This run uses the ASAP7 PDK with modified .lib files. The gates' delay, capacitance and power values were changed, so the results differ from those of the original ASAP7. The other PDK files (.lef, .gds, wire RC) are unchanged.

--- src/rtl/imem_loader.sv ---
// imem_loader: writer side of the instruction memory.
// Collects a program arriving as a byte stream (MSB first), packs every
// BPW = IWIDTH/8 bytes into one instruction word and writes it into imem
// at consecutive addresses starting from 0. The processor core is held in
// reset until the last word has been written, so fetch begins at PC 0
// only after the whole program is in place.
module imem_loader #(
  parameter int IWIDTH = 24,  // instruction word width, multiple of 8
  parameter int PWIDTH = 16   // imem address width, same as the fetch PC
) (
  input  logic              clk_i,
  input  logic              rst_i,
  input  logic              start_i,
  input  logic [PWIDTH-1:0] nwords_i,
  input  logic [7:0]        byte_i,
  input  logic              byte_valid_i,
  output logic              byte_ready_o,
  output logic              we_o,
  output logic [PWIDTH-1:0] waddr_o,
  output logic [IWIDTH-1:0] wdata_o,
  output logic              busy_o,
  output logic              done_o,
  output logic              cpu_rst_o
);

  // Bytes per instruction word and the byte counter sized to hold 0..BPW-1.
  localparam int BPW = IWIDTH / 8;
  localparam int CW  = (BPW > 1) ? $clog2(BPW) : 1;
  localparam logic [CW-1:0] LAST_BYTE = CW'(BPW - 1);

  // Loader states.
  localparam logic [1:0] S_IDLE  = 2'd0;
  localparam logic [1:0] S_LOAD  = 2'd1;
  localparam logic [1:0] S_WRITE = 2'd2;
  localparam logic [1:0] S_DONE  = 2'd3;

  logic [1:0]        state_q,   state_d;
  logic [PWIDTH-1:0] nwords_q,  nwords_d;   // program length in words
  logic [PWIDTH-1:0] addr_q,    addr_d;     // address of the word being built
  logic [CW-1:0]     bcnt_q,    bcnt_d;     // bytes already shifted into word_q
  logic [IWIDTH-1:0] word_q,    word_d;     // word under assembly
  logic              we_q,      we_d;
  logic [PWIDTH-1:0] waddr_q,   waddr_d;
  logic [IWIDTH-1:0] wdata_q,   wdata_d;
  logic              done_q,    done_d;
  logic              cpu_rst_q, cpu_rst_d;

  logic              accept;      // a byte is consumed at the next edge
  logic [IWIDTH-1:0] word_shift;  // word_q with the incoming byte appended

  // Ready depends only on state, never on byte_valid_i, so the source can
  // use it without creating a combinational loop through the handshake.
  assign byte_ready_o = (state_q == S_LOAD);
  assign busy_o       = (state_q == S_LOAD) || (state_q == S_WRITE);
  assign accept       = byte_ready_o && byte_valid_i;

  // Shift-left-by-a-byte form also works when IWIDTH is exactly 8, where a
  // part-select of the lower IWIDTH-8 bits would be empty.
  assign word_shift = (word_q << 8) | IWIDTH'(byte_i);

  // Next-state and datapath: start handling, byte packing, word write-out.
  // NOTE: every signal assigned in this block gets a default first, so no
  // path leaves one unassigned and no latch is inferred.
  always_comb begin
    state_d   = state_q;
    nwords_d  = nwords_q;
    addr_d    = addr_q;
    bcnt_d    = bcnt_q;
    word_d    = word_q;
    we_d      = 1'b0;
    waddr_d   = waddr_q;
    wdata_d   = wdata_q;

    case (state_q)
      // IDLE and DONE share the start sequence, which is what allows a
      // reload straight out of DONE without a global reset.
      S_IDLE, S_DONE: begin
        if (start_i) begin
          nwords_d = nwords_i;
          addr_d   = '0;
          bcnt_d   = '0;
          word_d   = '0;
          state_d  = (nwords_i != '0) ? S_LOAD : S_DONE;
        end
      end

      S_LOAD: begin
        if (accept) begin
          word_d = word_shift;
          if (bcnt_q == LAST_BYTE) begin
            // Last byte of the word: present the write in the very next
            // cycle. The output registers are loaded here so that waddr_o
            // and wdata_o keep this word after we_o drops.
            bcnt_d  = '0;
            state_d = S_WRITE;
            we_d    = 1'b1;
            waddr_d = addr_q;
            wdata_d = word_shift;
          end else begin
            bcnt_d = bcnt_q + CW'(1);
          end
        end
      end

      S_WRITE: begin
        // The address only advances when another word follows, so it never
        // wraps even for the largest possible program.
        if (addr_q == nwords_q - PWIDTH'(1)) begin
          state_d = S_DONE;
        end else begin
          addr_d  = addr_q + PWIDTH'(1);
          state_d = S_LOAD;
        end
      end

      default: begin
        state_d = S_IDLE;
      end
    endcase

    // Core-facing status follows the current state one cycle later.
    done_d    = (state_q == S_DONE);
    cpu_rst_d = (state_q != S_DONE);
  end

  // State and output registers with synchronous active-high reset.
  // NOTE: sequential state uses non-blocking assignments only, so every
  // flop samples the pre-edge values regardless of statement order.
  always_ff @(posedge clk_i) begin
    if (rst_i) begin
      state_q   <= S_IDLE;
      nwords_q  <= '0;
      addr_q    <= '0;
      bcnt_q    <= '0;
      word_q    <= '0;
      we_q      <= 1'b0;
      waddr_q   <= '0;
      wdata_q   <= '0;
      done_q    <= 1'b0;
      cpu_rst_q <= 1'b1;
    end else begin
      state_q   <= state_d;
      nwords_q  <= nwords_d;
      addr_q    <= addr_d;
      bcnt_q    <= bcnt_d;
      word_q    <= word_d;
      we_q      <= we_d;
      waddr_q   <= waddr_d;
      wdata_q   <= wdata_d;
      done_q    <= done_d;
      cpu_rst_q <= cpu_rst_d;
    end
  end

  assign we_o      = we_q;
  assign waddr_o   = waddr_q;
  assign wdata_o   = wdata_q;
  assign done_o    = done_q;
  assign cpu_rst_o = cpu_rst_q;

endmodule

--- config.mk ---
export PLATFORM = asap7
export DESIGN_NAME = imem_loader
export DESIGN_NICKNAME = d
export VERILOG_FILES = /design/src/rtl/imem_loader.sv
export SDC_FILE = /design/constraint.sdc
export NUM_CORES = 1
export LEC_CHECK = 0
export BC_NLDM_LIB_FILES = /design/modified/asap7sc7p5t_AO_RVT_FF_nldm_211120.lib /design/modified/asap7sc7p5t_INVBUF_RVT_FF_nldm_220122.lib /design/modified/asap7sc7p5t_OA_RVT_FF_nldm_211120.lib /design/modified/asap7sc7p5t_SIMPLE_RVT_FF_nldm_211120.lib /design/modified/asap7sc7p5t_SEQ_RVT_FF_nldm_220123.lib
export BUFFER_PORTS_ARGS = -buffer_cell BUFx2_ASAP7_75t_R
export CORE_MARGIN = 1.2
export CORE_UTILIZATION = 56
export CORNER = BC
export CTS_BUF_LIST = BUFx16f_ASAP7_75t_R
export DETAILED_ROUTE_END_ITERATION = 10
export PLACE_DENSITY_LB_ADDON = 0.08
export SYNTH_ARGS = -nofsm -noshare
export SYNTH_HDL_FRONTEND = slang
export SYNTH_SLANG_ARGS = --single-unit
export TNS_END_PERCENT = 100
--- constraint.sdc ---
# times in ps, capacitances in fF
create_clock -name clk_i -period 500 [get_ports clk_i]
set_input_delay 75 -clock clk_i [delete_from_list [all_inputs] [get_ports clk_i]]
set_output_delay 75 -clock clk_i [all_outputs]
set_load 2 [all_outputs]
--- asap7_excerpts/config.mk ---
# Excerpt of asap7/config.mk
# A value set with ?= is a default, which the design's own settings replace.
export DONT_USE_CELLS          = *x1p*_ASAP7* *xp*_ASAP7*
export DONT_USE_CELLS          += SDF* ICG*
export PLACE_DENSITY ?= 0.60
export MIN_ROUTING_LAYER       ?= M2
export MIN_CLK_ROUTING_LAYER   ?= M4
export MAX_ROUTING_LAYER       ?= M7
--- asap7_excerpts/tech.lef ---
# Excerpt of asap7/lef/asap7_tech_1x_201209.lef
LAYER M2
  TYPE ROUTING ;
  DIRECTION HORIZONTAL ;
  WIDTH 0.018 ;
  PITCH 0.045 0.036 ;
END M2
LAYER M3
  TYPE ROUTING ;
  DIRECTION VERTICAL ;
  PITCH 0.036 ;
  WIDTH 0.018 ;
END M3
LAYER M4
  TYPE ROUTING ;
  DIRECTION HORIZONTAL ;
  PITCH 0.048 ;
  WIDTH 0.024 ;
END M4
LAYER M5
  TYPE ROUTING ;
  DIRECTION VERTICAL ;
  PITCH 0.048 ;
  WIDTH 0.024 ;
END M5
LAYER M6
  TYPE ROUTING ;
  DIRECTION HORIZONTAL ;
  PITCH 0.064 ;
  WIDTH 0.032 ;
END M6
LAYER M7
  TYPE ROUTING ;
  DIRECTION VERTICAL ;
  PITCH 0.064 ;
  WIDTH 0.032 ;
  TYPE ROUTING ;
  DIRECTION VERTICAL ;
END M7
# Excerpt of asap7/lef/asap7sc7p5t_28_R_1x_220121a.lef
SITE asap7sc7p5t
  CLASS CORE ;
  SIZE 0.054 BY 0.270 ;
END asap7sc7p5t
--- asap7_excerpts/setRC.tcl ---
# Excerpt of asap7/setRC.tcl
# Resistance in kohm and capacitance in fF, per um of wire. Final timing uses extracted values instead.
set_layer_rc -layer M2 -resistance 4.62311E-02 -capacitance 1.84542E-01
set_layer_rc -layer M3 -resistance 3.63251E-02 -capacitance 1.53955E-01
set_layer_rc -layer M4 -resistance 2.03083E-02 -capacitance 1.89434E-01
set_layer_rc -layer M5 -resistance 1.93005E-02 -capacitance 1.71593E-01
set_layer_rc -layer M6 -resistance 1.18619E-02 -capacitance 1.76146E-01
set_layer_rc -layer M7 -resistance 1.25311E-02 -capacitance 1.47030E-01
set_wire_rc -signal -resistance 3.23151E-02 -capacitance 1.73323E-01
set_wire_rc -clock -resistance 5.13971E-02 -capacitance 1.44549E-01
--- asap7_excerpts/modified/cells.lib ---
/* modified .lib (not the original values) */
/* An excerpt, not the whole library; the values are the modified ones that the flow read. It holds,
   for a selection of cell families, the type with the most instances after synthesis (run 1). It
   also covers part of the worst setup path after synthesis (run 1). Delay tables are given for some
   arcs of that path, cut to the rows and columns near its slews and loads. Where several tables fit
   an arc's edges, the slowest sets its delay; tables that set no delay on this path are left out.
   The other tables are samples, cut to their first index points. Units and nominal conditions, the
   same in each file, are given once. Other cells, attributes and tables are omitted. */
/* /design/modified/asap7sc7p5t_AO_RVT_FF_nldm_211120.lib (modified) */
library (asap7sc7p5t_AO_RVT_FF_nldm_211120) {
  delay_model : table_lookup;
  capacitive_load_unit (1,ff);
  leakage_power_unit : "1pW";
  time_unit : "1ps";
  voltage_unit : "1V";
  input_threshold_pct_fall : 50;
  input_threshold_pct_rise : 50;
  nom_voltage : 0.77;
  output_threshold_pct_fall : 50;
  output_threshold_pct_rise : 50;
  slew_lower_threshold_pct_fall : 10;
  slew_lower_threshold_pct_rise : 10;
  slew_upper_threshold_pct_fall : 90;
  slew_upper_threshold_pct_rise : 90;
  lu_table_template (delay_template_7x7_x1) {
    variable_1 : input_net_transition;
    variable_2 : total_output_net_capacitance;
  }
  cell (AO21x1_ASAP7_75t_R) {
    area : 0.08748;
    leakage_power () {
      value : 141.886;
    }
    pin (Y) {
      direction : output;
      function : "(A1 * A2) + (B)";
    }
    pin (A1) {
      direction : input;
      capacitance : 0.694409;
    }
    pin (A2) {
      direction : input;
      capacitance : 0.710274;
    }
    pin (B) {
      direction : input;
      capacitance : 0.710599;
    }
  }
  cell (AO21x2_ASAP7_75t_R) {
    area : 0.10206;
    pin (Y) {
      direction : output;
      function : "(A1 * A2) + (B)";
      timing () {
        related_pin : "A2";
        timing_sense : positive_unate;
        timing_type : combinational;
        cell_rise (delay_template_7x7_x1) {
          index_1 ("10, 20");
          index_2 ("1.44, 2.88, 5.76");
          values ( \
            "28.676, 32.9901, 40.5656", \
            "33.1778, 37.5377, 45.0786" \
          );
        }
      }
    }
    pin (A1) {
      direction : input;
      capacitance : 0.693991;
    }
    pin (A2) {
      direction : input;
      capacitance : 0.711825;
    }
    pin (B) {
      direction : input;
      capacitance : 0.712108;
    }
  }
}
/* /design/modified/asap7sc7p5t_INVBUF_RVT_FF_nldm_220122.lib (modified) */
library (asap7sc7p5t_INVBUF_RVT_FF_nldm_211120) {
  lu_table_template (delay_template_7x7_x1) {
    variable_1 : input_net_transition;
    variable_2 : total_output_net_capacitance;
  }
  cell (BUFx12f_ASAP7_75t_R) {
    area : 0.26244;
    pin (Y) {
      direction : output;
      function : "A";
      timing () {
        related_pin : "A";
        timing_sense : positive_unate;
        timing_type : combinational;
        cell_fall (delay_template_7x7_x1) {
          index_1 ("5, 10, 20, 40");
          index_2 ("5.76, 11.52");
          values ( \
            "18.2555, 20.8584", \
            "20.6437, 23.2485", \
            "25.1284, 27.7533", \
            "31.6242, 34.3837" \
          );
        }
      }
    }
    pin (A) {
      direction : input;
      capacitance : 2.36759;
    }
  }
  cell (BUFx2_ASAP7_75t_R) {
    area : 0.0729;
    leakage_power () {
      value : 113.942;
    }
    pin (Y) {
      direction : output;
      function : "A";
    }
    pin (A) {
      direction : input;
      capacitance : 0.525108;
    }
  }
  cell (INVx1_ASAP7_75t_R) {
    area : 0.04374;
    leakage_power () {
      value : 37.8348;
    }
    pin (Y) {
      direction : output;
      function : "!A";
      timing () {
        related_pin : "A";
        timing_sense : negative_unate;
        timing_type : combinational;
        cell_rise (delay_template_7x7_x1) {
          index_1 ("5, 10, 20");
          index_2 ("0.72, 1.44, 2.88");
          values ( \
            "7.1558, 9.8767, 15.2047", \
            "9.19217, 12.1936, 17.4976", \
            "12.074, 16.0609, 22.3433" \
          );
        }
      }
    }
    pin (A) {
      direction : input;
      capacitance : 0.758925;
    }
  }
}
/* /design/modified/asap7sc7p5t_OA_RVT_FF_nldm_211120.lib (modified) */
library (asap7sc7p5t_OA_RVT_FF_nldm_211120) {
  lu_table_template (delay_template_7x7_x1) {
    variable_1 : input_net_transition;
    variable_2 : total_output_net_capacitance;
  }
  power_lut_template (power_template_7x7_x1) {
    variable_1 : input_transition_time;
    variable_2 : total_output_net_capacitance;
  }
  cell (OA211x2_ASAP7_75t_R) {
    area : 0.11664;
    leakage_power () {
      value : 120.857;
    }
    pin (Y) {
      direction : output;
      function : "(A1 * B * C) + (A2 * B * C)";
      timing () {
        related_pin : "A1";
        timing_sense : positive_unate;
        timing_type : combinational;
        cell_rise (delay_template_7x7_x1) {
          index_1 ("5, 10");
          index_2 ("1.44, 2.88");
          values ( \
            "19.359, 22.2435", \
            "20.7787, 23.5675" \
          );
        }
      }
      internal_power () {
        related_pin : "C";
        when : "(!A1 * A2 * B)";
        rise_power (power_template_7x7_x1) {
          index_1 ("5, 10, 20");
          index_2 ("1.44, 2.88, 5.76");
          values ( \
            "0.249127, 0.25564, 0.265664", \
            "0.246817, 0.253109, 0.26322", \
            "0.243949, 0.249265, 0.252365" \
          );
        }
      }
    }
    pin (A1) {
      direction : input;
      capacitance : 0.703516;
    }
    pin (A2) {
      direction : input;
      capacitance : 0.741545;
    }
    pin (B) {
      direction : input;
      capacitance : 0.568122;
    }
    pin (C) {
      direction : input;
      capacitance : 0.581439;
    }
  }
}
/* /design/modified/asap7sc7p5t_SIMPLE_RVT_FF_nldm_211120.lib (modified) */
library (asap7sc7p5t_SIMPLE_RVT_FF_nldm_250407) {
  lu_table_template (delay_template_7x7) {
    variable_1 : input_net_transition;
    variable_2 : total_output_net_capacitance;
  }
  power_lut_template (power_template_7x7) {
    variable_1 : input_transition_time;
    variable_2 : total_output_net_capacitance;
  }
  cell (AND3x1_ASAP7_75t_R) {
    area : 0.08748;
    cell_leakage_power : 114.778;
    leakage_power () {
      value : 114.778;
    }
    pin (Y) {
      direction : output;
      function : "(A * B * C)";
      timing () {
        related_pin : "A";
        timing_sense : positive_unate;
        timing_type : combinational;
        cell_rise (delay_template_7x7) {
          index_1 ("5, 10, 20");
          index_2 ("0.72, 1.44, 2.88");
          values ( \
            "17.9585, 20.8772, 25.8611", \
            "19.3902, 22.2927, 27.2689", \
            "22.2282, 25.1459, 30.1377" \
          );
        }
      }
    }
    pin (A) {
      direction : input;
      capacitance : 0.640256;
    }
    pin (B) {
      direction : input;
      capacitance : 0.600198;
    }
    pin (C) {
      direction : input;
      capacitance : 0.632509;
    }
  }
  cell (MAJx2_ASAP7_75t_R) {
    area : 0.13122;
    cell_leakage_power : 166.803;
    leakage_power () {
      value : 166.803;
    }
    pin (Y) {
      direction : output;
      function : "(A * B) + (A * C) + (B * C)";
      timing () {
        related_pin : "A";
        timing_sense : positive_unate;
        timing_type : combinational;
        cell_rise (delay_template_7x7) {
          index_1 ("5, 10, 20");
          index_2 ("1.44, 2.88, 5.76");
          values ( \
            "29.3051, 33.8391, 41.5952", \
            "31.8521, 36.379, 44.1163", \
            "36.8904, 41.4038, 49.123" \
          );
        }
      }
    }
    pin (A) {
      direction : input;
      capacitance : 0.633685;
    }
    pin (B) {
      direction : input;
      capacitance : 1.20067;
    }
    pin (C) {
      direction : input;
      capacitance : 1.03398;
    }
  }
  cell (NAND2x1_ASAP7_75t_R) {
    area : 0.08748;
    cell_leakage_power : 99.311;
    leakage_power () {
      value : 99.311;
    }
    pin (Y) {
      direction : output;
      function : "(!A) + (!B)";
      timing () {
        related_pin : "A";
        timing_sense : negative_unate;
        timing_type : combinational;
        cell_rise (delay_template_7x7) {
          index_1 ("10, 20, 40");
          index_2 ("0.72, 1.44");
          values ( \
            "8.7364, 10.6096", \
            "11.4337, 13.6625", \
            "15.338, 18.2025" \
          );
        }
      }
      internal_power () {
        related_pin : "B";
        rise_power (power_template_7x7) {
          index_1 ("5, 10, 20");
          index_2 ("0.72, 1.44");
          values ( \
            "0.297841, 0.325636", \
            "0.271648, 0.295764", \
            "0.262389, 0.276815" \
          );
        }
      }
    }
    pin (A) {
      direction : input;
      capacitance : 1.11135;
    }
    pin (B) {
      direction : input;
      capacitance : 1.11297;
    }
  }
  cell (NOR2x1_ASAP7_75t_R) {
    area : 0.08748;
    cell_leakage_power : 42.2031;
    leakage_power () {
      value : 42.2031;
    }
    pin (Y) {
      direction : output;
      function : "(!A * !B)";
      timing () {
        related_pin : "A";
        timing_sense : negative_unate;
        timing_type : combinational;
        cell_rise (delay_template_7x7) {
          index_1 ("5, 10");
          index_2 ("0.72, 1.44, 2.88");
          values ( \
            "10.228, 13.0756, 18.6453", \
            "12.0652, 15.0037, 20.6012" \
          );
        }
      }
    }
    pin (A) {
      direction : input;
      capacitance : 0.936918;
    }
    pin (B) {
      direction : input;
      capacitance : 0.949603;
    }
  }
  cell (OR3x1_ASAP7_75t_R) {
    area : 0.08748;
    cell_leakage_power : 74.2628;
    leakage_power () {
      value : 74.2628;
    }
    pin (Y) {
      direction : output;
      function : "(A) + (B) + (C)";
    }
    pin (A) {
      direction : input;
      capacitance : 0.640621;
    }
    pin (B) {
      direction : input;
      capacitance : 0.600923;
    }
    pin (C) {
      direction : input;
      capacitance : 0.633343;
    }
  }
  cell (OR5x1_ASAP7_75t_R) {
    area : 0.11664;
    pin (Y) {
      direction : output;
      function : "(A) + (B) + (C) + (D) + (E)";
      timing () {
        related_pin : "D";
        timing_sense : positive_unate;
        timing_type : combinational;
        cell_fall (delay_template_7x7) {
          index_1 ("10, 20, 40");
          index_2 ("0.72, 1.44");
          values ( \
            "46.9647, 51.6343", \
            "49.3951, 54.0645", \
            "53.4964, 58.2083" \
          );
        }
      }
    }
    pin (A) {
      direction : input;
      capacitance : 0.555993;
    }
    pin (B) {
      direction : input;
      capacitance : 0.512028;
    }
    pin (C) {
      direction : input;
      capacitance : 0.510065;
    }
    pin (D) {
      direction : input;
      capacitance : 0.510462;
    }
    pin (E) {
      direction : input;
      capacitance : 0.550416;
    }
  }
  cell (XNOR2x2_ASAP7_75t_R) {
    area : 0.16038;
    cell_leakage_power : 192.956;
    leakage_power () {
      value : 192.956;
    }
    pin (Y) {
      direction : output;
      function : "(A * B) + (!A * !B)";
    }
    pin (A) {
      direction : input;
      capacitance : 1.13635;
    }
    pin (B) {
      direction : input;
      capacitance : 1.06506;
    }
  }
  cell (XOR2x1_ASAP7_75t_R) {
    area : 0.17496;
    pin (Y) {
      direction : output;
      function : "(A * !B) + (!A * B)";
      timing () {
        related_pin : "B";
        timing_sense : positive_unate;
        timing_type : combinational;
        when : "!A";
        cell_fall (delay_template_7x7) {
          index_1 ("10, 20, 40");
          index_2 ("1.44, 2.88, 5.76");
          values ( \
            "30.3632, 34.2249, 40.7552", \
            "35.306, 39.1645, 45.7373", \
            "43.1371, 47.1347, 53.8342" \
          );
        }
      }
    }
    pin (A) {
      direction : input;
      capacitance : 1.78547;
    }
    pin (B) {
      direction : input;
      capacitance : 1.78177;
    }
  }
}
/* /design/modified/asap7sc7p5t_SEQ_RVT_FF_nldm_220123.lib (modified) */
library (asap7sc7p5t_SEQ_RVT_FF_nldm_220123) {
  lu_table_template (delay_template_7x7) {
    variable_1 : input_net_transition;
    variable_2 : total_output_net_capacitance;
  }
  power_lut_template (passive_power_template_7x1) {
    variable_1 : input_transition_time;
  }
  cell (DFFHQNx1_ASAP7_75t_R) {
    area : 0.2916;
    leakage_power () {
      value : 197.414;
    }
    pin (QN) {
      direction : output;
      function : "IQN";
      timing () {
        related_pin : "CLK";
        timing_sense : non_unate;
        timing_type : rising_edge;
        cell_fall (delay_template_7x7) {
          index_1 ("5, 10, 20");
          index_2 ("0.72, 1.44");
          values ( \
            "34.7987, 38.6521", \
            "36.4457, 40.3025", \
            "39.3779, 43.2357" \
          );
        }
      }
    }
    pin (CLK) {
      direction : input;
      capacitance : 0.485469;
      internal_power () {
        when : "(!D * !QN)";
        fall_power (passive_power_template_7x1) {
          index_1 ("5, 10, 20");
          values ( \
            "1.2117, 1.20192, 1.19321" \
          );
        }
      }
    }
    pin (D) {
      direction : input;
      capacitance : 0.577855;
    }
    ff (IQN,IQNN) {
      clocked_on : "CLK";
      next_state : "!D";
    }
  }
}
(results with the modified .lib)
# The excerpt's cells in the synthesized netlist (run 1)
# cell_type count total_area_um2
set synth_cell_usage {}
lappend synth_cell_usage {DFFHQNx1 95 27.702}
lappend synth_cell_usage {INVx1 79 3.455}
lappend synth_cell_usage {OA211x2 60 6.998}
lappend synth_cell_usage {NAND2x1 59 5.161}
lappend synth_cell_usage {BUFx2 32 2.333}
lappend synth_cell_usage {AND3x1 30 2.624}
lappend synth_cell_usage {OR3x1 25 2.187}
lappend synth_cell_usage {NOR2x1 24 2.100}
lappend synth_cell_usage {XNOR2x2 10 1.604}
lappend synth_cell_usage {AO21x1 10 0.875}
lappend synth_cell_usage {OR5x1 8 0.933}
lappend synth_cell_usage {AO21x2 2 0.204}
lappend synth_cell_usage {BUFx12f 1 0.262}
lappend synth_cell_usage {XOR2x1 1 0.175}
lappend synth_cell_usage {MAJx2 1 0.131}
lappend synth_cell_usage {{other types (29)} 133 15.965}
lappend synth_cell_usage {total 570 72.710}

# Slew, load and delay along the worst setup path after synthesis (run 1)
# Ideal clock, no wire load.
dict set report synth_launch {
  path_kind {register to register}
  launch_clock_arrival_ps 0.0
}
# cell_type pins edges input_slew_ps output_load_fF arc_delay_ps t_out_ps
set synth_path_arcs {}
lappend synth_path_arcs {DFFHQNx1 {CLK -> QN} {rise -> fall} 0.0 1.21 35.8 35.8}
lappend synth_path_arcs {BUFx6f {A -> Y} {fall -> fall} 17.2 5.53 25.4 61.2}
lappend synth_path_arcs {XOR2x1 {B -> Y} {fall -> fall} 12.5 1.96 33.0 94.2}
lappend synth_path_arcs {OR3x1 {C -> Y} {fall -> fall} 24.3 1.73 38.7 132.9}
lappend synth_path_arcs {AO221x1 {B1 -> Y} {fall -> fall} 20.7 0.51 38.8 171.6}
lappend synth_path_arcs {OR5x1 {D -> Y} {fall -> fall} 14.4 0.51 46.7 218.3}
lappend synth_path_arcs {OR5x1 {C -> Y} {fall -> fall} 14.9 1.21 49.6 267.9}
lappend synth_path_arcs {BUFx6f {A -> Y} {fall -> fall} 21.1 8.92 29.5 297.4}
lappend synth_path_arcs {BUFx12f {A -> Y} {fall -> fall} 16.9 9.57 25.5 322.9}
lappend synth_path_arcs {NAND2x1 {A -> Y} {fall -> rise} 12.8 1.41 11.4 334.3}
lappend synth_path_arcs {AO21x2 {A2 -> Y} {rise -> rise} 14.6 0.58 28.2 362.4}
dict set report synth_capture {
  arrival_time_ps 362.4
  required_time_ps 483.6
  setup_slack_ps 121.2
}

(results with the modified .lib)
==> flow_summary.toml, run 1 <==
[status]
outcome = "complete, no violations"

[pwr]
comb_power_share = 0.116
net-switching-power_uw = 192
power_mw = 1.05
p_clk_frac = 0.399
p_leak_nw = 71.4
ir_drop_uv = 4320
p_seq_frac = 0.485
power.density_mw_per_mm2 = 12900
switching_share = 0.184
internal-power_uw = 853

[placement]
dp_slack_ps = 65.0
gp_congestion = 0.564
port_buffers = 72
dp.final_hpwl_um = 1040

[clocking]
clock_sinks = 95
post-cts-setup-buffers = 0
cts_hold_buf = 0
htree_levels = 3
cts_root_buffer = "BUFx16f"
cts_tree = "built"
numCtsBuffers = 9
clk_pin_slew_worst_paths_ps = 15
clockBufferDepth = 2
cts_resized = 0
insertion_delay_ps = 58

[yosys]
synthTopCellsByArea = "DFFHQNx1 38%, OA211x2 9.6%, NAND2x1 7.1%"
ys.warnings.count = 1
synthTopCellsByCount = "95 x DFFHQNx1, 79 x INVx1, 60 x OA211x2, 59 x NAND2x1, 32 x BUFx2"
async_reset_ff_frac = 0
synthCells = 570
synth_cell_types = 44
synth_area_leader_cell = "DFFHQNx1"
syn_area_um2 = 72.7
ys_seq_area_frac = 0.381
syn_nets = 598
synth-seq-cells = 95
synth_most_common_cell = "DFFHQNx1"
ys.flop_type = "DFFHQNx1"
yosysTopAreaCellShare = 0.381
syn_area_per_cell_um2 = 0.128

[layout]
fillerInstances = 666
drive_gt1_frac = 0.388
syn2layout_area_growth_pct = 11.1
diodes = 0
final_nets = 642

[sta]
hold_viol = 0
drv_slew = 0
fin_worst_skew_ps = 4.88
finalWorstSetupSlack_ps = 66.5
fin_crit_ps = 433
fin_setup_tns_ps = 0
relSlewSlack = 0.523
max_freq_ghz = 2.31
timing.final.crit_share = 0.867
tightest_slew_ps = 152
rsz0062_at_grt = "no"
setup_violations = 0

[die]
dieArea_um2 = 190
io_pins = 73
rows = 41
die_h_um = 13.8
core_um2 = 126
initial_core_util = 0.579
fp.dieW_um = 13.8

[global_route]
grt_max_degree = 38
grt.total_usage = 0.0898
grt_pass1_vias = 4659
overflow = 0
grt_pass1_wl_um = 2240

[setup_path]
timing.rr.end = "addr_q[14]"
cp.required_ps = 549
worstSetupStartpointType = "register"
crit_type = "reg -> reg"
arrival_ps = 483
rr_startpoint = "addr_q[7]"
rrSetupSlack_ps = 67
rr_worst_depth = 8
worstSetupEndpointType = "register"
crit_end = "addr_q[14]"
crit_start = "addr_q[7]"
crit_fanout = 10

[min_path]
min_from = "nwords_i[12]"
min_path_type = "in -> reg"

[route]
drt-m2-wl_um = 621
final_antenna_net_count = 0
vias = 5111
wirelength_um = 1410
first_pass_iters = 3
m3_length_um = 608
vias_per_cell = 7.29
drt-initial-drc-count = 149
drc = 0
m4WireLength_um = 131
drt-wirelength-per-cell_um = 2.01

[run]
max_cap_violations = 0
final cells by class:
type,count,area [µm²],share of cell area
Tap cell,82,2.39,0.0296
Inverter,79,3.47,0.0430
Clock inverter,7,0.816,0.0101
Multi-Input combinational cell,351,37.6,0.466
Timing Repair Buffer,78,5.89,0.0729
Sequential cell,95,27.7,0.343
Clock buffer,9,2.89,0.0357
per-stage QoR:
step | utilization | std cells | area, µm² | hold slack [ps]
after floorplan | - | 570 | 72.7 | 55.1
after global placement | 0.614 | 685 | 77.1 | 57.1
after global routing | 0.643 | 701 | 80.8 | 41.9
after CTS | 0.643 | 701 | 80.8 | 41.1
after detailed placement | 0.614 | 685 | 77.1 | 57.1
final | 0.643 | 701 | 80.8 | 41.9
metal layers:
metal  vias up  global-route usage  part of all wire
M5           0              0.0317             0.031
M7           -                   0                 0
M3         275               0.159              0.43
M6           0                   0                 0
M2        2756               0.220              0.44
M1        2038                   -                 -
M4          42              0.0330             0.093
power groups by stage:
stage | Sequential, mW | Clock [mW] | Combinational, mW
detailed placement | 0.524 | 0 | 0.120
global placement | 0.523 | 0 | 0.120
floorplan | 0.519 | 0 | 0.113
CTS | 0.507 | 0.419 | 0.121
global route | 0.507 | 0.429 | 0.125
finish | 0.507 | 0.417 | 0.121
worst max-delay path, stage by stage (launching register included):
cell      delay (ps)
DFFHQNx1          67
XOR2x2            58
AND2x2            20
OR5x1             57
AO211x2           35
OR5x1             82
BUFx3             54
NAND2x1           18
AO21x2            31
kinds of logic (layout without fill, tap and decap cells):
kind of cell,count (synthesis),in the layout,synth area share
AOI/OAI and AO/OA,125,125,0.207
DFF,95,95,0.381
and+or+nand+nor,206,206,0.266
adders and majority gates,1,1,0.00180
buffers and inverters,124,173,0.102
xor gates and xnor gates,19,19,0.0423
cell usage in the layout (no fill, tap or decap), drive strengths merged:
| master | instances |
|---|---|
| AND4 | 7 |
| NOR3 | 2 |
| AOI21 | 6 |
| OR5 | 8 |
| OR3 | 25 |
| OR2 | 17 |
| AOI22 | 1 |
| AO22 | 1 |
| AO31 | 4 |
| NOR2 | 24 |
| XNOR2 | 11 |
| AOI211 | 2 |
| OA211 | 60 |
| INV | 85 |
| AND5 | 13 |
| OA31 | 2 |
| OAI21 | 3 |
| AO21 | 12 |
| AOI221 | 1 |
| AO211 | 2 |
| AND3 | 31 |
| AND2 | 8 |
| NAND3 | 1 |
| MAJ | 1 |
| OR4 | 11 |
| AO221 | 2 |
| XOR2 | 8 |
| NAND2 | 59 |
| BUF | 87 |
| CKINVDC | 1 |
| DFFHQN | 95 |
| AO32 | 1 |
| OA21 | 28 |
flip-flops by register name, summed over array words and instances, names as in the netlist:
| register | count |
|---|---|
| we_o | 1 |
| cpu_rst_o | 1 |
| wdata_o | 24 |
| addr_q | 16 |
| nwords_q | 16 |
| word_q | 16 |
| waddr_o | 16 |
| done_o | 1 |
| bcnt_q | 2 |
| state_q | 2 |
worst min path at each step:
stage	to	slack, ps	depth (start not counted)
finish	nwords_q[12]	42	2
global route	nwords_q[7]	42	2
global placement	wdata_o[3]	57	2
floorplan	word_q[13]	55	2
CTS	nwords_q[7]	41	2
detailed placement	word_q[15]	57	2
Note: power is estimated with default switching activity, not from simulation.
==> run 2, diff against run 1 <==
- clock period: 500 -> 535 ps (I/O delays scaled with it)
(results with the modified .lib)
==> flow_summary.toml, run 2 (synthesis results as in run 1) <==
[sta]
fin_crit_ps = 437
fin_setup_tns_ps = 0
finalWorstSetupSlack_ps = 98.4
setup_violations = 0
hold_slack_ps = 49.7
hold_viol = 0
max_freq_ghz = 2.29
tightest_slew_ps = 203
drv_slew = 0
relSlewSlack = 0.367
timing.final.crit_share = 0.816
fin_worst_skew_ps = 3.95
rsz0062_at_grt = "no"

[clocking]
clk_pin_slew_worst_paths_ps = 13
cts_tree = "built"
htree_levels = 3
insertion_delay_ps = 56
cts_hold_buf = 0
cts_root_buffer = "BUFx16f"
numCtsBuffers = 9
post-cts-setup-buffers = 0
clockBufferDepth = 2
cts_resized = 0
clock_sinks = 95

[pwr]
p_seq_frac = 0.480
comb_power_share = 0.114
internal-power_uw = 819
power.density_mw_per_mm2 = 12300
p_leak_nw = 71.3
net-switching-power_uw = 169
p_clk_frac = 0.406
switching_share = 0.171
ir_drop_uv = 3700

[placement]
gp_congestion = 0.562
dp.final_hpwl_um = 1040
port_buffers = 72
dpl_cell_area_um2 = 76.9
dp_slack_ps = 98.1

[route]
vias_per_cell = 7.19
drt-wirelength-per-cell_um = 1.98
final_antenna_net_count = 0
drc = 0
drt-initial-drc-count = 141
first_pass_iters = 4
vias = 5019
wirelength_um = 1390

[setup_path]
cp.required_ps = 587
arrival_ps = 489
worstSetupStartpointType = "register"
worstSetupEndpointType = "register"
crit_fanout = 10
crit_type = "reg -> reg"

[die]
fp.dieW_um = 13.8
initial_core_util = 0.579
core_um2 = 126
rows = 41
io_pins = 73
die_h_um = 13.8
dieArea_um2 = 190

[min_path]
min_path_type = "in -> reg"

[global_route]
grt_pass1_wl_um = 2260
overflow = 0
grt_max_degree = 52
grt.total_usage = 0.0895
grt_pass1_vias = 4624

[layout]
final_common_cell = "DFFHQNx1"
drive_gt1_frac = 0.383
diodes = 0
largest_reg_flops = 24
mostFrequentLayoutCells = "95 x DFFHQNx1, 80 x INVx1, 72 x BUFx2"
finalInstanceArea_um2 = 80.4
syn2layout_area_growth_pct = 10.6
final_nets = 640

[status]
outcome = "complete, no violations"

[run]
max_cap_violations = 0
[run 2: stage by stage]
stage | utilization | instances | power (mW)
after global routing | 0.641 | 698 | 1.00
after CTS | 0.641 | 698 | 0.991
final | 0.641 | 698 | 0.989
after global placement | 0.613 | 683 | 0.600
after floorplan | - | 570 | 0.591
after detailed placement | 0.613 | 683 | 0.601
[run 2: power by group through the flow]
stage / Clock [mW] / Sequential, mW / Combinational, mW
after floorplan: 0 / 0.485 / 0.106
after global placement: 0 / 0.489 / 0.111
after detailed placement: 0 / 0.489 / 0.112
after CTS: 0.404 / 0.475 / 0.112
after global routing: 0.413 / 0.475 / 0.117
final: 0.402 / 0.475 / 0.113
[run 2: worst paths after layout]
check / slack (ps) / start / cells after the start / endpoint
setup / recovery: 98 / nwords_q[1] / 8 / addr_q[6]
setup reg to reg: 98 / nwords_q[1] / 8 / addr_q[6]
hold reg to reg: 57 / word_q[14] / 2 / word_q[14]
hold / removal: 50 / nwords_i[8] / 2 / nwords_q[8]
[run 2: final cells by class]
class	count	area (µm²)
Clock buffer	10	3.21
Clock inverter	5	0.335
Fill cell	660	45.1
Inverter	79	3.47
Multi-Input combinational cell	351	37.6
Sequential cell	95	27.7
Tap cell	82	2.39
Timing Repair Buffer	76	5.72
[run 2: worst max-delay path: stages, from the launching register on]
cell and delay, ps:
DFFHQNx1 57, XOR2x1 46, OR3x1 44, AO221x1 42, OR5x1 48, OR5x1 83, BUFx3 54, AND5x1 28
OR3x1 28
[run 2: routing by layer]
layer	routed length (µm)	track usage
M2	623	0.225
M7	0	0
M6	0	0
M5	38	0.0276
M3	596	0.158
M4	127	0.0311
==> run 3, diff against run 2 <==
- ABC_AREA: not set -> 1
- clock period: 535 -> 430 ps (I/O delays scaled with it)
(results with the modified .lib)
==> flow_summary.toml, run 3 <==
[status]
outcome = "complete, no violations"

[yosys]
synthTopCellsByCount = "166 x NAND2x1, 140 x INVx1, 95 x DFFHQNx1, 67 x OA211x2, 30 x NAND3x1"
syn_nets = 697
yosysTopAreaCellShare = 0.353
ys_seq_area_frac = 0.353
ys.warnings.count = 1
synth-seq-cells = 95
synthCells = 669
synthTopCellsByArea = "DFFHQNx1 35%, NAND2x1 19%, OA211x2 10%"
syn_area_um2 = 78.5
synth_cell_types = 28
synth_most_common_cell = "NAND2x1"
syn_area_per_cell_um2 = 0.117
async_reset_ff_frac = 0
synth_area_leader_cell = "DFFHQNx1"
ys.flop_type = "DFFHQNx1"

[die]
io_pins = 73
rows = 43
dieArea_um2 = 203
initial_core_util = 0.574
die_h_um = 14.2
core_um2 = 137
fp.dieW_um = 14.2

[pwr]
p_leak_nw = 71.3
ir_drop_uv = 7230
comb_power_share = 0.268
p_clk_frac = 0.307
power.density_mw_per_mm2 = 18800
internal-power_mw = 1.22
p_seq_frac = 0.425
power_mw = 1.64
net-switching-power_uw = 429
switching_share = 0.261

[setup_path]
cp.required_ps = 473
cp_slowest_cell = "DFFHQNx1"
crit_type = "reg -> reg"
path_cells = "NAND2x2 -> NOR2x2 -> NAND2x2 -> INVx2 -> NAND2x1 -> OAI21x1 -> NOR2x2 -> INVx2 -> NAND3x1 -> OAI21x1 -> BUFx6f -> NAND2x1 -> INVx1 -> NOR2x2"
crit_fanout = 30
rr_startpoint = "nwords_q[0]"
worstSetupStartpointType = "register"
worstSetupEndpointType = "register"
timing.critical_path.mode_cell = "NOR2x2"
cpPeakStageDelay_ps = 60
crit_start = "nwords_q[0]"
arrival_ps = 386

[placement]
gp_congestion = 0.555
dp.final_hpwl_um = 1020
dp_slack_ps = 94.3
dp.cells = 797
port_buffers = 72

[sta]
max_freq_ghz = 2.91
fin_setup_tns_ps = 0
drv_slew = 0
finalWorstSetupSlack_ps = 86.7
rsz0062_at_grt = "no"
tightest_slew_ps = 137
fin_worst_skew_ps = 3.64
fin_crit_ps = 343
setup_violations = 0
relSlewSlack = 0.571
hold_viol = 0
timing.final.crit_share = 0.798

[layout]
multi_input_area_um2 = 41.1
diodes = 0
fillerInstances = 766
seqCellArea_um2 = 27.7
largest_reg_flops = 24
utilization = 0.640
final_nets = 750
instances_no_fill = 812
final_common_cell = "NAND2x1"
drive_gt1_frac = 0.282
mostFrequentLayoutCells = "166 x NAND2x1, 141 x INVx1, 95 x DFFHQNx1"
syn2layout_area_growth_pct = 11.5

[clocking]
cts_tree = "built"
clockBufferDepth = 2
cts_resized = 0
post-cts-setup-buffers = 0
htree_levels = 3
numCtsBuffers = 9
insertion_delay_ps = 56
cts_root_buffer = "BUFx16f"
clock_sinks = 95
cts_hold_buf = 0
clk_pin_slew_worst_paths_ps = 14

[route]
drt-wirelength-per-cell_um = 1.66
drc = 0
first_pass_iters = 4
final_antenna_net_count = 0
drt-initial-drc-count = 124
vias_per_cell = 6.37
vias = 5171
wirelength_um = 1350

[run]
max_cap_violations = 0

[global_route]
grt_pass1_vias = 4940
grt_max_degree = 42
grt_pass1_wl_um = 2220
overflow = 0
grt.total_usage = 0.0845

[min_path]
min_path_type = "in -> reg"
min_from = "byte_i[6]"
## run 3: final timing paths
kind	to	slack [ps]	depth (start not counted)
hold reg to reg	word_q[11]	51	3
setup / recovery	addr_q[1]	87	14
setup reg to reg	addr_q[1]	87	14
hold / removal	wdata_o[6]	34	2
## run 3: cell families (layout without fill, tap and decap cells)
kind of cell           Yosys count  after routing  share of synthesized area
buffers and inverters          183            240                      0.123
flip-flops                      95             95                      0.353
AND/OR/NAND/NOR                265            265                      0.344
XOR/XNOR                         2              2                    0.00409
AO/OA/AOI/OAI                  124            124                      0.176
## run 3: worst max-delay path: cells and delay by family, from the launching register on
family | cells | cell delay, ps
AO/OA/AOI/OAI | 2 | 22
buffers and inverters | 4 | 82
AND/OR/NAND/NOR | 8 | 153
flip-flops | 1 | 60
## run 3: stage by stage
| step | instance area, µm² | hold slack [ps] |
|---|---|---|
| 6_report | 87.5 | 33.7 |
| 5_1_grt | 87.5 | 32.8 |
| 4_1_cts | 87.5 | 32.4 |
| 3_5_place_dp | 83.9 | 53.0 |
| 3_3_place_gp | 83.9 | 53.0 |
| 2_1_floorplan | 78.5 | 49.9 |
## run 3: per-layer routing
| layer | wire [µm] | GRT usage |
|---|---|---|
| M6 | 0 | 0 |
| M3 | 629 | 0.163 |
| M5 | 58 | 0.0322 |
| M4 | 100 | 0.0239 |
| M7 | 0 | 0 |
| M2 | 561 | 0.194 |
## run 3: power groups by stage
| stage | registers, mW | logic (mW) | clock network [mW] |
|---|---|---|---|
| 6_report | 0.700 | 0.441 | 0.505 |
| 5_1_grt | 0.702 | 0.461 | 0.518 |
| 4_1_cts | 0.700 | 0.442 | 0.509 |
| 3_5_place_dp | 0.719 | 0.440 | 0 |
| 3_3_place_gp | 0.718 | 0.435 | 0 |
| 2_1_floorplan | 0.703 | 0.424 | 0 |
## run 3: final cells by class
class | count | share of cell area
timing repair buffer | 80 | 0.0700
tap | 86 | 0.0287
multi-input combinational | 391 | 0.470
sequential | 95 | 0.317
clock inverter | 5 | 0.00417
inverter | 145 | 0.0737
clock buffer | 10 | 0.0367
